[src/rtl/dcache_snoop_bus_pkg.sv]
// dcache_snoop_bus_pkg: shared widths, message and state types for the Dcache snoop bus
`ifndef DCACHE_TAG_W
`define DCACHE_TAG_W 20
`endif
`ifndef DCACHE_IDX_W
`define DCACHE_IDX_W 6
`endif
`ifndef DCACHE_WORD_IN_BITS
`define DCACHE_WORD_IN_BITS 64
`endif
package dcache_snoop_bus_pkg;
  localparam int DCACHE_TAG_W = `DCACHE_TAG_W;
  localparam int DCACHE_IDX_W = `DCACHE_IDX_W;
  localparam int DCACHE_DATA_W = `DCACHE_WORD_IN_BITS;
  localparam int MSG_W = 2;
  typedef enum logic [MSG_W-1:0] {MSG_NONE, MSG_GET_S, MSG_GET_M, MSG_PUT_M} message_t;
  typedef enum logic [2:0] {S_IDLE, S_GRANT, S_SNOOP, S_MEM_WR, S_MEM_RD, S_MEM_WAIT, S_RSP} bus_state_e;
endpackage

[src/rtl/dcache_bus_arb.sv]
// dcache_bus_arb: 2-input round-robin arbiter with one-hot grant and pointer update on accept
module dcache_bus_arb (
  input  logic       clk,
  input  logic       rst_n,
  input  logic [1:0] req,
  input  logic       accept,
  output logic [1:0] gnt
);
  logic ptr;
  always_comb gnt = ptr ? (req[1] ? 2'b10 : {1'b0, req[0]}) : (req[0] ? 2'b01 : {req[1], 1'b0});
  always_ff @(posedge clk or negedge rst_n)
    if (!rst_n) ptr <= 1'b0;
    else if (accept && |gnt) ptr <= gnt[0];
endmodule

[src/rtl/dcache_snoop_bus.sv]
// dcache_snoop_bus: arbitrates core requests, snoops the peer, falls back to memory and returns the fill
module dcache_snoop_bus
  import dcache_snoop_bus_pkg::*;
#(
  parameter int NUM_CPU   = 2,
  parameter int TAG_W     = DCACHE_TAG_W,
  parameter int IDX_W     = DCACHE_IDX_W,
  parameter int DATA_W    = DCACHE_DATA_W,
  parameter int SNOOP_WIN = 2
) (
  input  logic                      clk,
  input  logic                      rst_n,
  input  logic [NUM_CPU-1:0]        Dcache2bus_req_en_i,
  input  logic [NUM_CPU*TAG_W-1:0]  Dcache2bus_req_tag_i,
  input  logic [NUM_CPU*IDX_W-1:0]  Dcache2bus_req_idx_i,
  input  logic [NUM_CPU*DATA_W-1:0] Dcache2bus_req_data_i,
  input  logic [NUM_CPU*MSG_W-1:0]  Dcache2bus_req_message_i,
  input  logic [NUM_CPU-1:0]        Dcache2bus_rsp_vld_i,
  input  logic [NUM_CPU*DATA_W-1:0] Dcache2bus_rsp_data_i,
  input  logic [NUM_CPU-1:0]        Dcache2bus_rsp_ack_i,
  output logic [NUM_CPU-1:0]        bus2Dcache_req_ack_o,
  output logic                      bus2Dcache_req_id_o,
  output logic [TAG_W-1:0]          bus2Dcache_req_tag_o,
  output logic [IDX_W-1:0]          bus2Dcache_req_idx_o,
  output message_t                  bus2Dcache_req_message_o,
  output logic                      bus2Dcache_rsp_vld_o,
  output logic                      bus2Dcache_rsp_id_o,
  output logic [DATA_W-1:0]         bus2Dcache_rsp_data_o,
  output logic                      mem_req_en_o,
  output logic                      mem_req_wr_o,
  output logic [63:0]               mem_req_addr_o,
  output logic [DATA_W-1:0]         mem_req_data_o,
  input  logic                      mem_req_ack_i,
  input  logic                      mem_rsp_vld_i,
  input  logic [DATA_W-1:0]         mem_rsp_data_i
);
  localparam int CW = SNOOP_WIN > 1 ? $clog2(SNOOP_WIN) : 1;
  bus_state_e state, nxt;
  logic [1:0] gnt;
  logic gid, id_q, peer_vld, grant;
  logic [TAG_W-1:0] tag_q;
  logic [IDX_W-1:0] idx_q;
  logic [DATA_W-1:0] data_q;
  message_t msg_q;
  logic [CW-1:0] cnt_q;
  dcache_bus_arb u_arb (.clk(clk), .rst_n(rst_n), .req(Dcache2bus_req_en_i), .accept(state == S_IDLE), .gnt(gnt));
  always_comb begin
    gid = gnt[1];
    peer_vld = Dcache2bus_rsp_vld_i[~id_q];
    grant = state == S_GRANT;
    nxt = state;
    case (state)
      S_IDLE:     nxt = |gnt ? S_GRANT : S_IDLE;
      S_GRANT:    nxt = msg_q == MSG_PUT_M ? S_MEM_WR : S_SNOOP;
      S_SNOOP:    nxt = peer_vld ? (msg_q == MSG_GET_S ? S_MEM_WR : S_RSP) : (cnt_q == CW'(SNOOP_WIN - 1) ? S_MEM_RD : S_SNOOP);
      S_MEM_WR:   nxt = !mem_req_ack_i ? S_MEM_WR : (msg_q == MSG_PUT_M ? S_IDLE : S_RSP);
      S_MEM_RD:   nxt = mem_req_ack_i ? S_MEM_WAIT : S_MEM_RD;
      S_MEM_WAIT: nxt = mem_rsp_vld_i ? S_RSP : S_MEM_WAIT;
      S_RSP:      nxt = Dcache2bus_rsp_ack_i[id_q] ? S_IDLE : S_RSP;
      default:    nxt = S_IDLE;
    endcase
    bus2Dcache_req_ack_o = NUM_CPU'(grant) << id_q;
    bus2Dcache_req_id_o = grant & id_q;
    bus2Dcache_req_tag_o = grant ? tag_q : '0;
    bus2Dcache_req_idx_o = grant ? idx_q : '0;
    bus2Dcache_req_message_o = grant ? msg_q : MSG_NONE;
    bus2Dcache_rsp_vld_o = state == S_RSP;
    bus2Dcache_rsp_id_o = bus2Dcache_rsp_vld_o & id_q;
    bus2Dcache_rsp_data_o = bus2Dcache_rsp_vld_o ? data_q : '0;
    mem_req_wr_o = state == S_MEM_WR;
    mem_req_en_o = mem_req_wr_o || state == S_MEM_RD;
    mem_req_addr_o = mem_req_en_o ? 64'({tag_q, idx_q, 3'b000}) : '0;
    mem_req_data_o = mem_req_wr_o ? data_q : '0;
  end
  always_ff @(posedge clk or negedge rst_n)
    if (!rst_n) state <= S_IDLE;
    else state <= nxt;
  always_ff @(posedge clk or negedge rst_n)
    if (!rst_n) begin
      id_q <= 1'b0;
      tag_q <= '0;
      idx_q <= '0;
      data_q <= '0;
      msg_q <= MSG_NONE;
      cnt_q <= '0;
    end else begin
      if (state == S_IDLE && |gnt) begin
        id_q <= gid;
        tag_q <= Dcache2bus_req_tag_i[gid*TAG_W +: TAG_W];
        idx_q <= Dcache2bus_req_idx_i[gid*IDX_W +: IDX_W];
        data_q <= Dcache2bus_req_data_i[gid*DATA_W +: DATA_W];
        msg_q <= message_t'(Dcache2bus_req_message_i[gid*MSG_W +: MSG_W]);
      end
      cnt_q <= state == S_SNOOP ? cnt_q + 1'b1 : '0;
      if (state == S_SNOOP && peer_vld) data_q <= Dcache2bus_rsp_data_i[(~id_q)*DATA_W +: DATA_W];
      if (state == S_MEM_WAIT && mem_rsp_vld_i) data_q <= mem_rsp_data_i;
    end
endmodule

[config.mk]
export PLATFORM = ihp-sg13g2
export DESIGN_NAME = dcache_snoop_bus
export DESIGN_NICKNAME = d
export VERILOG_FILES = /design/src/rtl/dcache_snoop_bus_pkg.sv /design/src/rtl/dcache_bus_arb.sv /design/src/rtl/dcache_snoop_bus.sv
export SDC_FILE = /design/constraint.sdc
export NUM_CORES = 1
export LEC_CHECK = 0
export BUFFER_PORTS_ARGS = -buffer_cell sg13g2_buf_2
export CORE_ASPECT_RATIO = 0.5
export CORE_MARGIN = 22
export CORE_UTILIZATION = 43
export DETAILED_ROUTE_END_ITERATION = 7
export PLACE_DENSITY = 0.91
export SYNTH_ARGS = -nofsm -noshare
export SYNTH_HDL_FRONTEND = slang
export SYNTH_HIERARCHICAL = 1
export SYNTH_SLANG_ARGS = --single-unit
[constraint.sdc]
create_clock -name clk -period 1.5 [get_ports clk]
set_clock_uncertainty 0.1 [all_clocks]
set_input_delay 0.3 -clock clk [delete_from_list [all_inputs] [get_ports clk]]
set_output_delay 0.3 -clock clk [all_outputs]
set_load 0.01 [all_outputs]
Word-level counts from Yosys, hierarchy flattened
Cells that the tools add are included.

word-level totals
  input port bits = 386
  memories = 0
  bits in latches = 0
  bits in writable memories = 0
  output and inout port bits = 227
  logic and storage cells = 66
  memory bits (read-only) = 0
  flip-flop bits (word level) = 98

cells by class
  multiplexer cells = 28
  add/sub/neg operators = 1
  equality and inequality tests = 8
  bitwise operators = 4
  magnitude comparators = 2
  shifts and indexed selects = 6
  reductions and logical operators = 7
  multiply operators = 2
  div/mod/pow operators = 0

operators with widths
  operator             count
  $mux 64              5
  $shiftx 128x33->64   1
  $shiftx 128x8->64    1
  $shiftx 40x7->20     1
  $mux 29              1
  $not 1->26           1
  $pmux 3 s7           1
  $mux 20              1
  $mux 3               6
  $shiftx 12x5->6      1
  $mux 2               5
  $eq 3x3->1 const B   3
  $mux 1               8
  $eq 3x2->1 const B   2
  $mux 6               1
  $lt 1x2->1 const B   2
  $mul 1x3->4 const B  1
  $shiftx 4x3->2       1
  $eq 3x1->1 const B   1
  $logic_and 1x1->1    3
  $logic_not 3->1      1
  $mul 1x2->3 const B  1
  $reduce_bool 3->1    1
  $and 1x1->1          2
  other kinds (7)      7

Logic depth before layout (Yosys ltp)
Gate-level depths: netlist of run 1.

  word-level depth = 7
  gate-level depth with buffers = 10
  depth with buffers taken out = 6

By module
Netlist of run 1, hierarchy kept.

modules (own cells, without submodules)
  module            cells each  sequential area each (sq um)  instances  area each (sq um)
  dcache_snoop_bus  955         4751.9                        1          12896.6
  dcache_bus_arb    8           49.0                          1          108.9

Worst setup path after synthesis of run 1
No wires, ideal clock.

  kind = input port to flip-flop
  from = input Dcache2bus_req_en_i[0]
  to = register data_q[44]
  required time = 1.278 ns
  path slack = 0.193 ns
  library setup time = 0.122 ns
  path buffers = 4
  stages = 10
  data arrival time = 1.085 ns
  cell sequence = nand2b_1 > and2_1 > buf_2 > or2_1 > buf_2 > and2_1 > buf_8 > buf_8 > o21ai_1 > o21ai_1

on the way
  word-level cells in the longest chain between the ends = 6
  elaborated cells between the ends (all ways) = 10

RTL lines
  item                   line                    text
  from (decl)            dcache_snoop_bus.sv:13  input logic [NUM_CPU-1:0] Dcache2bus_req_en_i,
  $mux 2 * (2 in a row)  dcache_bus_arb.sv:10    always_comb gnt = ptr ? (req[1] ? 2'b10 : {1'b0, req[0]}) : (req[0] ? 2'b01 : {req[1], 1'b0});
  net gnt[1]             dcache_snoop_bus.sv:39  logic [1:0] gnt;
  $shiftx 128x8->64      dcache_snoop_bus.sv:91  data_q <= Dcache2bus_req_data_i[gid*DATA_W +: DATA_W];
  $mux 64                dcache_snoop_bus.sv:87  if (state == S_IDLE && |gnt) begin
  $mux 64                dcache_snoop_bus.sv:95  if (state == S_SNOOP && peer_vld) data_q <= Dcache2bus_rsp_data_i[(~id_q)*DATA_W +: DATA_W];
  $mux 64                dcache_snoop_bus.sv:96  if (state == S_MEM_WAIT && mem_rsp_vld_i) data_q <= mem_rsp_data_i;
  to (signal assigned)   dcache_snoop_bus.sv:91
  to (signal assigned)   dcache_snoop_bus.sv:95
  to (signal assigned)   dcache_snoop_bus.sv:96
  to (decl)              dcache_snoop_bus.sv:43  logic [DATA_W-1:0] data_q;

The timed path passes the listed nets; every way through them passes the cells marked *. The select of a mux whose other input is x is not followed.
A chain may end at the register's enable or synchronous reset.

Final worst setup path of run 1
  from = register state[1]
  to = output mem_req_addr_o[26]

on the way
  word-level cells in the longest chain between the ends = 3
  elaborated cells between the ends (all ways) = 4

RTL lines
  item                                             line                                            text
  from (decl)                                      dcache_snoop_bus.sv:38                          bus_state_e state, nxt;
  from (signal assigned)                           dcache_snoop_bus.sv:77                          else state <= nxt;
  $eq 3x2->1 / $eq 3x3->1 (equally long branches)  dcache_snoop_bus.sv:70, dcache_snoop_bus.sv:71
  $logic_or 1x1->1 *                               dcache_snoop_bus.sv:71                          mem_req_en_o = mem_req_wr_o || state == S_MEM_RD;
  $mux 29 *                                        dcache_snoop_bus.sv:72                          mem_req_addr_o = mem_req_en_o ? 64'({tag_q, idx_q, 3'b000}) : '0;
  to (decl)                                        dcache_snoop_bus.sv:31                          output logic [63:0] mem_req_addr_o,

Every way passes the cells marked *; elsewhere a longest branch is shown, timed or not.

==> results.toml, run 1 <==
[synth]
synth-seq-cells = 98
synth_top_area_frac = 0.369
synthCells = 963
synth_area_leaders = "dfrbpq_1 (37%), and2_1 (13%), o21ai_1 (11%)"
synth_warnings = 4
ys_seq_area_frac = 0.369
avgSynthCellArea_um2 = 13.5
synth_cell_types = 27
synth_area_um2 = 13000
synth_top_area_cell = "dfrbpq_1"

[run_status]
status = "finished with violations"
violations = "max-fanout violations, negative setup slack"

[cts]
clkSinkCount = 98
cts_tree = "built"
clockRootBuffer = "buf_8"
h-tree-depth = 4
clk_pin_slew_ns = 0.03
cts_buffer_depth = 2
clk_latency_ns = 0.29
numCtsBuffers = 17

[sta]
period_minus_slack_ns = 1.66
max_freq_mhz = 603
hold_violations = 0
rsz0062_at_grt = "yes"
drv_fanout = 1
max-slew-margin-rel = 0.906
max_slew.worst_pin.slew_ns = 0.237
post-route-period-util = 1.11
slew_violations = 0
setup_viol = 179
layout_setup_ws_ns = -0.158

[worst_setup_path]
crit_type = "register to output port"
path_cells = "nor2b_2 -> and2_2 -> a21o_2 -> buf_1 -> buf_8 -> and2_1 -> buf_2"
cp-start-kind = "register"
crit_fanout = 5
cp_slowest_stage_delay_ns = 0.20
worst_setup_path_end_kind = "output port"
arrival_ns = 1.26
critical-path-slowest-cell = "dfrbpq_2"
worstPathRequired_ns = 1.10

[global_route]
grt_pass1_wl_mm = 70.2
grt_pass1_vias = 8534
gr-usage-metal4 = 0.0112
grt_max_degree = 17
track_usage = 0.129
grt.overflow.total = 0
busiest_layer = "Metal2"
antenna_found_initial = 0
grtUsagemetal3 = 0.174
gr-usage-metal2 = 0.354

[floorplanning]
pin_count = 613
die_area_um2 = 48400
tap_cells = 0
die_height_um = 167
fp.dieW_um = 290
initial_utilization = 0.437
rows = 32
core-area_um2 = 29700

[layout]
final_cell_area_um2 = 19800
drive_above_1_share = 0.393
layout_common_cells = "buf_2 (479), and2_1 (180), nand2_1 (162), o21ai_1 (159), dfrbpq_1 (94)"
diodes = 0
syn2layout_area_growth_pct = 52.5
layout_commonest_cell = "buf_2"
instances_no_fill = 1553
final_nets = 1927
fillers = 1448

[place]
place_congestion = 0.604
placed_cell_area_um2 = 17600
dpl_worst_slack_ns = -0.244
placed_cells = 1497
numPortBuffers = 446
place_hpwl_mm = 42.3

[power]
leakagePower_uw = 0.819
p_per_area_nw_per_um2 = 792
ir_drop_uv = 10200

[drt]
routed_via_density = 5.84
wirelength_mm = 50.6
routedWlPerCell_um = 32.6
vias = 9071
ant_nets = 0
drc = 0
drt-initial-drc-count = 604
first_pass_iters = 5

[run]
maxCapViolations = 0

[worst_hold_path]
hold_class = "input port to register"
-- report_power, final --
part	internal, µW	switching (µW)
sequential	5400	764
combinational	3770	3300
clock	1620	837
total	10800	4900
-- worst paths after layout --
path                                    start                      to  slack (ns)  cells past startpoint
setup / recovery           state[1]$_DFF_PN0_      mem_req_addr_o[26]       -0.16                      7
hold / removal              mem_rsp_data_i[0]   data_q[0]$_DFFE_PN0P_        0.07                      3
setup reg to reg           state[1]$_DFF_PN0_   data_q[6]$_DFFE_PN0P_        0.03                     10
hold reg to reg               cnt_q$_DFF_PN0_         cnt_q$_DFF_PN0_        0.15                      1
max in group asynchronous               rst_n  data_q[55]$_DFFE_PN0P_        0.65                      3
min in group asynchronous               rst_n  data_q[30]$_DFFE_PN0P_        0.28                      2
-- metal layers --
metal   up-vias  routed length (µm)
Metal1     4346                   -
Metal3      451               18600
Metal4        0                3470
Metal5        -                   0
Metal2     4274               28500
-- state kept, by name, indices dropped and copies added, names as in the netlist --
signal / flops
data_q: 64
tag_q: 20
idx_q: 6
state: 3
msg_q: 2
cnt_q: 1
id_q: 1
u_arb/ptr: 1
-- logic make-up (layout without fill, tap and decap cells) --
logic type | count (synthesis) | in the layout | share of synthesized area
compound gates | 194 | 194 | 0.136
buf+inv | 133 | 686 | 0.130
flops | 98 | 98 | 0.369
mux | 1 | 1 | 0.00140
other cells | 1 | 38 | 0.000558
simple gates | 536 | 536 | 0.363
-- repair_timing --
item	4_1_cts	5_1_grt
pin swaps	1	9
setup endpoints to repair	208	243
hold buffers	0	0
setup buffers	10	17
gates resized for setup	68	78
-- area by class of cell --
| class | instances | area [µm²] | area share |
|---|---|---|---|
| Timing Repair Buffer | 652 | 7370 | 0.372 |
| Clock buffer | 17 | 749 | 0.0378 |
| Inverter | 3 | 16.3 | 0.000823 |
| Tie cell | 38 | 276 | 0.0139 |
| Multi-Input combinational cell | 731 | 6540 | 0.330 |
| Clock inverter | 14 | 76.2 | 0.00384 |
| Sequential cell | 98 | 4810 | 0.242 |
-- critical path: cells and delay by family, from the launching register on --
kind / cells / cell delay [ns]
AO/OA/AOI/OAI: 1 / 0.12
flip-flops: 1 / 0.20
buffers and inverters: 3 / 0.27
AND/OR/NAND/NOR: 3 / 0.37
-- through the flow --
stage	util	hold WS (ns)	power [µW]	TNS [ns]
final	0.667	0.0676	15700	-13.49
after global routing	0.667	0.0389	16500	-24.44
after CTS	0.642	0.0397	14900	-15.46
after detailed placement	0.591	0.143	11900	-9.39
after global placement	0.590	0.142	11600	-0.709
after floorplan	-	0.132	9670	0
-- cells in the mapped netlist (all sizes together) --
cell / count
and2: 190
buf: 130
nor2: 5
mux2: 1
nand3: 1
nand2: 162
a21o: 1
dfrbpq: 98
nor3: 1
a21oi: 31
a22oi: 3
or2: 2
nand4: 64
nand3b: 6
or3: 1
tielo: 1
o21ai: 159
and3: 1
inv: 3
nor2b: 34
nand2b: 69
(Power assumes the default switching activity.)
==> run 2, diff against run 1 <==
--- a/config.mk
+++ b/config.mk
@@ -10,6 +10,7 @@
 export CORE_MARGIN = 22
 export CORE_UTILIZATION = 43
 export DETAILED_ROUTE_END_ITERATION = 7
+export MAX_ROUTING_LAYER = Metal4
 export PLACE_DENSITY = 0.91
 export SYNTH_ARGS = -nofsm -noshare
 export SYNTH_HDL_FRONTEND = slang
==> results.toml, run 2 (synthesis gave the netlist of run 1 again) <==
[cts]
clkSinkCount = 98
cts_buffer_depth = 2
clockRootBuffer = "buf_8"
h-tree-depth = 4
cts_tree = "built"
numCtsBuffers = 17
ctsHoldBuffers = 0
clk_latency_ns = 0.29
clk_pin_slew_ns = 0.03

[power]
combPwrFrac = 0.450
leakagePower_uw = 0.820
switching_share = 0.312
pwr-share-seq = 0.393
power_switching_uw = 4900
power.internal_uw = 10800
clkPwrFrac = 0.157
p_per_area_nw_per_um2 = 792
ir_drop_uv = 8900

[layout]
top_regs = "data_q: 64 flops, tag_q: 20 flops, idx_q: 6 flops"
post-route-util = 0.667
fillers = 1447
syn2layout_area_growth_pct = 52.5
instances_no_fill = 1552
final_nets = 1926
regMostFlops = "data_q"
drive_above_1_share = 0.396
layout_commonest_cell = "buf_2"
diodes = 0
layout_common_cells = "buf_2 (484), and2_1 (180), nand2_1 (162), o21ai_1 (159), dfrbpq_1 (94)"
multi_input_area_um2 = 6540
largest_register_ffs = 64
regArea_um2 = 4810

[drt]
ant_nets = 0
first_pass_iters = 5
drc = 0
vias = 9109
wirelength_mm = 50.6
routed_via_density = 5.87
drt-initial-drc-count = 611
routedWlPerCell_um = 32.6

[place]
placed_cells = 1497
place_hpwl_mm = 42.3
numPortBuffers = 446
place_congestion = 0.758

[worst_hold_path]
hold_class = "input port to register"

[global_route]
grt_pass1_vias = 8581
grt.overflow.total = 0
track_usage = 0.179
antenna_found_initial = 0
grt_pass1_wl_mm = 70.2
grt_max_degree = 17

[worst_setup_path]
crit_buf_inv = 3
cp_slowest_stage_delay_ns = 0.20
path_cells = "nor2b_2 -> and2_2 -> a21o_2 -> buf_1 -> buf_8 -> and2_1 -> buf_2"
crit_type = "register to output port"
arrival_ns = 1.26
cp-start-kind = "register"
worst_setup_path_end_kind = "output port"
critical-path-slowest-cell = "dfrbpq_2"
critPathTopFamily = "simple AND/OR/NAND/NOR gates"
worstPathRequired_ns = 1.10
crit_fanout = 5

[run_status]
violations = "max-fanout violations, negative setup slack"
status = "finished with violations"

[sta]
max_slew.worst_pin.slew_ns = 0.239
max_freq_mhz = 604
drv_fanout = 1
rsz0062_at_grt = "yes"
hold_violations = 0
setup_viol = 179
period_minus_slack_ns = 1.66
post-route-period-util = 1.10
max-slew-margin-rel = 0.905
layout_setup_ws_ns = -0.156
slew_violations = 0

[floorplanning]
initial_utilization = 0.437
fp.dieW_um = 290
die_height_um = 167
tap_cells = 0
core-area_um2 = 29700
rows = 32
die_area_um2 = 48400
pin_count = 613

[run]
maxCapViolations = 0
run 2: worst min-delay path, stage by stage:
cell	delay [ns]
buf_2	0.06
nand2_1	0.03
o21ai_1	0.04
run 2: routing by layer:
| layer | vias up | GRT usage | routed length [µm] |
|---|---|---|---|
| Metal5 | - | - | 0 |
| Metal4 | 0 | 0.0105 | 3270 |
| Metal3 | 447 | 0.174 | 18600 |
| Metal2 | 4311 | 0.353 | 28700 |
| Metal1 | 4351 | - | - |
run 2: cell type report:
type | instances | area share
Clock buffer | 17 | 0.0378
Inverter | 3 | 0.000824
Multi-Input combinational cell | 731 | 0.330
Sequential cell | 98 | 0.242
Clock inverter | 14 | 0.00384
Timing Repair Buffer | 651 | 0.372
Tie cell | 38 | 0.0139
run 2: path summary, 6_finish.rpt:
path	slack, ns	depth (start not counted)	endpoint	startpoint
max	-0.16	7	mem_req_addr_o[26]	state[1]$_DFF_PN0_
min in group asynchronous	0.28	2	data_q[19]$_DFFE_PN0P_	rst_n
max reg2reg	0.06	10	data_q[11]$_DFFE_PN0P_	u_arb/ptr$_DFFE_PN0P_
max in group asynchronous	0.63	3	data_q[55]$_DFFE_PN0P_	rst_n
min	0.07	3	data_q[61]$_DFFE_PN0P_	mem_rsp_data_i[61]
min reg2reg	0.16	1	cnt_q$_DFF_PN0_	cnt_q$_DFF_PN0_
run 2: stage by stage:
step | total power (µW) | hold slack [ns] | instance area, µm² | TNS, ns | setup slack, ns
2_1_floorplan | 9670 | 0.132 | 13300 | 0 | 0.193
3_3_place_gp | 11600 | 0.142 | 17500 | -0.709 | -0.0925
3_5_place_dp | 11900 | 0.143 | 17600 | -9.39 | -0.244
4_1_cts | 14900 | 0.0397 | 19100 | -15.46 | -0.164
5_1_grt | 16500 | 0.0446 | 19800 | -22.96 | -0.220
6_report | 15700 | 0.0677 | 19800 | -12.74 | -0.156
run 2: power by group through the flow:
stage                     sequential (µW)  combinational (µW)  clock [µW]
after floorplan                      5800                3870           0
after global placement               6090                5460           0
after detailed placement             6160                5710           0
after CTS                            6130                6320        2490
after global routing                 6260                7610        2590
final                                6170                7060        2470
run 2: timing repair:
item | 4_1_cts | 5_1_grt
endpoints found under the setup margin | 208 | 243
setup buffers | 10 | 16
pin swaps | 1 | 9
resized for setup | 68 | 84
==> run 3, diff against run 2 <==
--- a/config.mk
+++ b/config.mk
@@ -8,10 +8,13 @@
 export BUFFER_PORTS_ARGS = -buffer_cell sg13g2_buf_2
 export CORE_ASPECT_RATIO = 0.5
 export CORE_MARGIN = 22
-export CORE_UTILIZATION = 43
+export CORE_UTILIZATION = 44
+export CTS_BUF_LIST = sg13g2_buf_2 sg13g2_buf_4 sg13g2_buf_8
 export DETAILED_ROUTE_END_ITERATION = 7
+export HOLD_SLACK_MARGIN = 0.03
 export MAX_ROUTING_LAYER = Metal4
-export PLACE_DENSITY = 0.91
+export PLACE_DENSITY = 0.93
+export SETUP_SLACK_MARGIN = 0.15
 export SYNTH_ARGS = -nofsm -noshare
 export SYNTH_HDL_FRONTEND = slang
 export SYNTH_HIERARCHICAL = 1
==> results.toml, run 3 (synthesis gave the netlist of run 1 again) <==
[run_status]
status = "finished with violations"
violations = "max-fanout violations, negative setup slack"

[floorplanning]
pin_count = 613
fp.dieW_um = 287
initial_utilization = 0.457
core-area_um2 = 28500
tap_cells = 0
rows = 31
die_area_um2 = 47500
die_height_um = 166

[global_route]
grt_pass1_wl_mm = 69.7
grt_pass1_vias = 8885
grt.overflow.total = 0
grt_max_degree = 17
antenna_found_initial = 0
track_usage = 0.183

[sta]
hold_violations = 0
layout_setup_ws_ns = -0.106
drv_fanout = 1
max_slew.worst_pin.slew_ns = 0.238
tns_ns = -6.60
slew_violations = 0
setup_viol = 152
max-slew-margin-rel = 0.905
post-route-period-util = 1.07
period_minus_slack_ns = 1.61
rsz0062_at_grt = "yes"
max_freq_mhz = 623

[layout]
fillers = 1312
drive_above_1_share = 0.406
regArea_um2 = 4810
layout_common_cells = "buf_2 (490), and2_1 (180), nand2_1 (160), o21ai_1 (159), dfrbpq_1 (94)"
largest_register_ffs = 64
syn2layout_area_growth_pct = 55.8
layout_commonest_cell = "buf_2"
top_regs = "data_q: 64 flops, tag_q: 20 flops, idx_q: 6 flops"
multi_input_area_um2 = 6570
final_nets = 1960
diodes = 0
regMostFlops = "data_q"

[cts]
cts_buffer_depth = 2
h-tree-depth = 4
clk_latency_ns = 0.22
clk_pin_slew_ns = 0.03
numCtsBuffers = 17
cts_tree = "built"
clockRootBuffer = "buf_8"
clkSinkCount = 98

[power]
switching_share = 0.317
finalPower_uw = 15500
combPwrFrac = 0.502
leakagePower_uw = 0.728
pwr-share-seq = 0.398
power.internal_uw = 10600
power_switching_uw = 4920
p_per_area_nw_per_um2 = 765
ir_drop_uv = 16300
clkPwrFrac = 0.101

[drt]
ant_nets = 0
drt-initial-drc-count = 668
wirelength_mm = 51.3
first_pass_iters = 5
routed_via_density = 5.87
drc = 0
vias = 9314
routedWlPerCell_um = 32.4

[run]
maxCapViolations = 0

[worst_hold_path]
hp-start = "mem_rsp_data_i[9]"
hold_class = "input port to register"
min_path_cells = 3
min_to = "data_q[9]$_DFFE_PN0P_"

[worst_setup_path]
rr_startpoint = "u_arb/ptr$_DFFE_PN0P_"
cp-start-kind = "register"
crit_type = "register to output port"
arrival_ns = 1.21
worstPathRequired_ns = 1.10
r2r_end = "data_q[48]$_DFFE_PN0P_"
r2r_cells = 11
r2r_slack_ns = 0.13
crit_fanout = 8
worst_setup_path_end_kind = "output port"

[place]
place_congestion = 0.772
numPortBuffers = 446
place_hpwl_mm = 43.1
-- run 3: cell types whose count changed in the layout (fill, tap and decap cells not counted), moves of 6 or more --
cell    delta
buf_2      +6
buf_8     +29
buf_1     +11
buf_16     -8
-- run 3: area by class of cell --
class                           instances  area share
Sequential cell                        98       0.237
Inverter                                3    0.000806
Timing Repair Buffer                  685       0.400
Clock inverter                         14     0.00376
Tie cell                               38      0.0136
Multi-Input combinational cell        731       0.324
Clock buffer                           17      0.0198
-- run 3: worst max-delay path by stage --
| stage | slack [ns] | cells past startpoint | to | startpoint |
|---|---|---|---|---|
| after global routing | -0.17 | 8 | mem_req_data_o[51] | state[1]$_DFF_PN0_ |
| after detailed placement | -0.12 | 9 | data_q[63]$_DFFE_PN0P_ | Dcache2bus_req_en_i[0] |
| after CTS | -0.1 | 7 | mem_req_addr_o[13] | state[1]$_DFF_PN0_ |
| after global placement | -0.08 | 9 | data_q[63]$_DFFE_PN0P_ | Dcache2bus_req_en_i[0] |
| after floorplan | 0.19 | 10 | data_q[44]$_DFFE_PN0P_ | Dcache2bus_req_en_i[0] |
| final | -0.11 | 8 | mem_req_data_o[51] | state[1]$_DFF_PN0_ |
-- run 3: critical path: stages (launching register included) --
cell and delay [ns]:
dfrbpq_2 0.22, nor2b_2 0.13, and2_2 0.15, buf_2 0.09, buf_8 0.07, buf_16 0.07, buf_16 0.07, and2_1 0.09
buf_2 0.09
-- run 3: power by group through the flow --
stage | Combinational (µW) | Clock, µW | Sequential [µW]
final | 7770 | 1560 | 6160
after CTS | 6870 | 1570 | 6140
after detailed placement | 5730 | 0 | 6160
after global placement | 5450 | 0 | 6090
after global routing | 8300 | 1660 | 6250
after floorplan | 3870 | 0 | 5800
-- run 3: stage by stage --
| step | hold WS [ns] | cells | cell area [µm²] | utilization | setup slack, ns |
|---|---|---|---|---|---|
| 2_1_floorplan | 0.132 | 1000 | 13300 | - | 0.193 |
| 3_3_place_gp | 0.146 | 1516 | 17700 | 0.621 | -0.0780 |
| 3_5_place_dp | 0.145 | 1517 | 17700 | 0.621 | -0.119 |
| 4_1_cts | 0.112 | 1565 | 19400 | 0.683 | -0.0978 |
| 5_1_grt | 0.118 | 1586 | 20300 | 0.712 | -0.170 |
| 6_report | 0.132 | 1586 | 20300 | 0.712 | -0.106 |
-- run 3: repair_timing --
| item | CTS | global route |
|---|---|---|
| pin swaps | 10 | 35 |
| resized for setup | 122 | 83 |
| endpoints found under the setup margin | 279 | 280 |
| setup buffers | 17 | 21 |
| endpoints found under the hold margin | 0 | 0 |
| hold buffers | 0 | 0 |
-- run 3: per-layer routing --
| metal | wire length (µm) | global-route usage | up-vias |
|---|---|---|---|
| Metal2 | 29000 | 0.364 | 4332 |
| Metal4 | 3940 | 0.0109 | 0 |
| Metal5 | 0 | - | - |
| Metal3 | 18400 | 0.176 | 560 |
| Metal1 | - | - | 4422 |
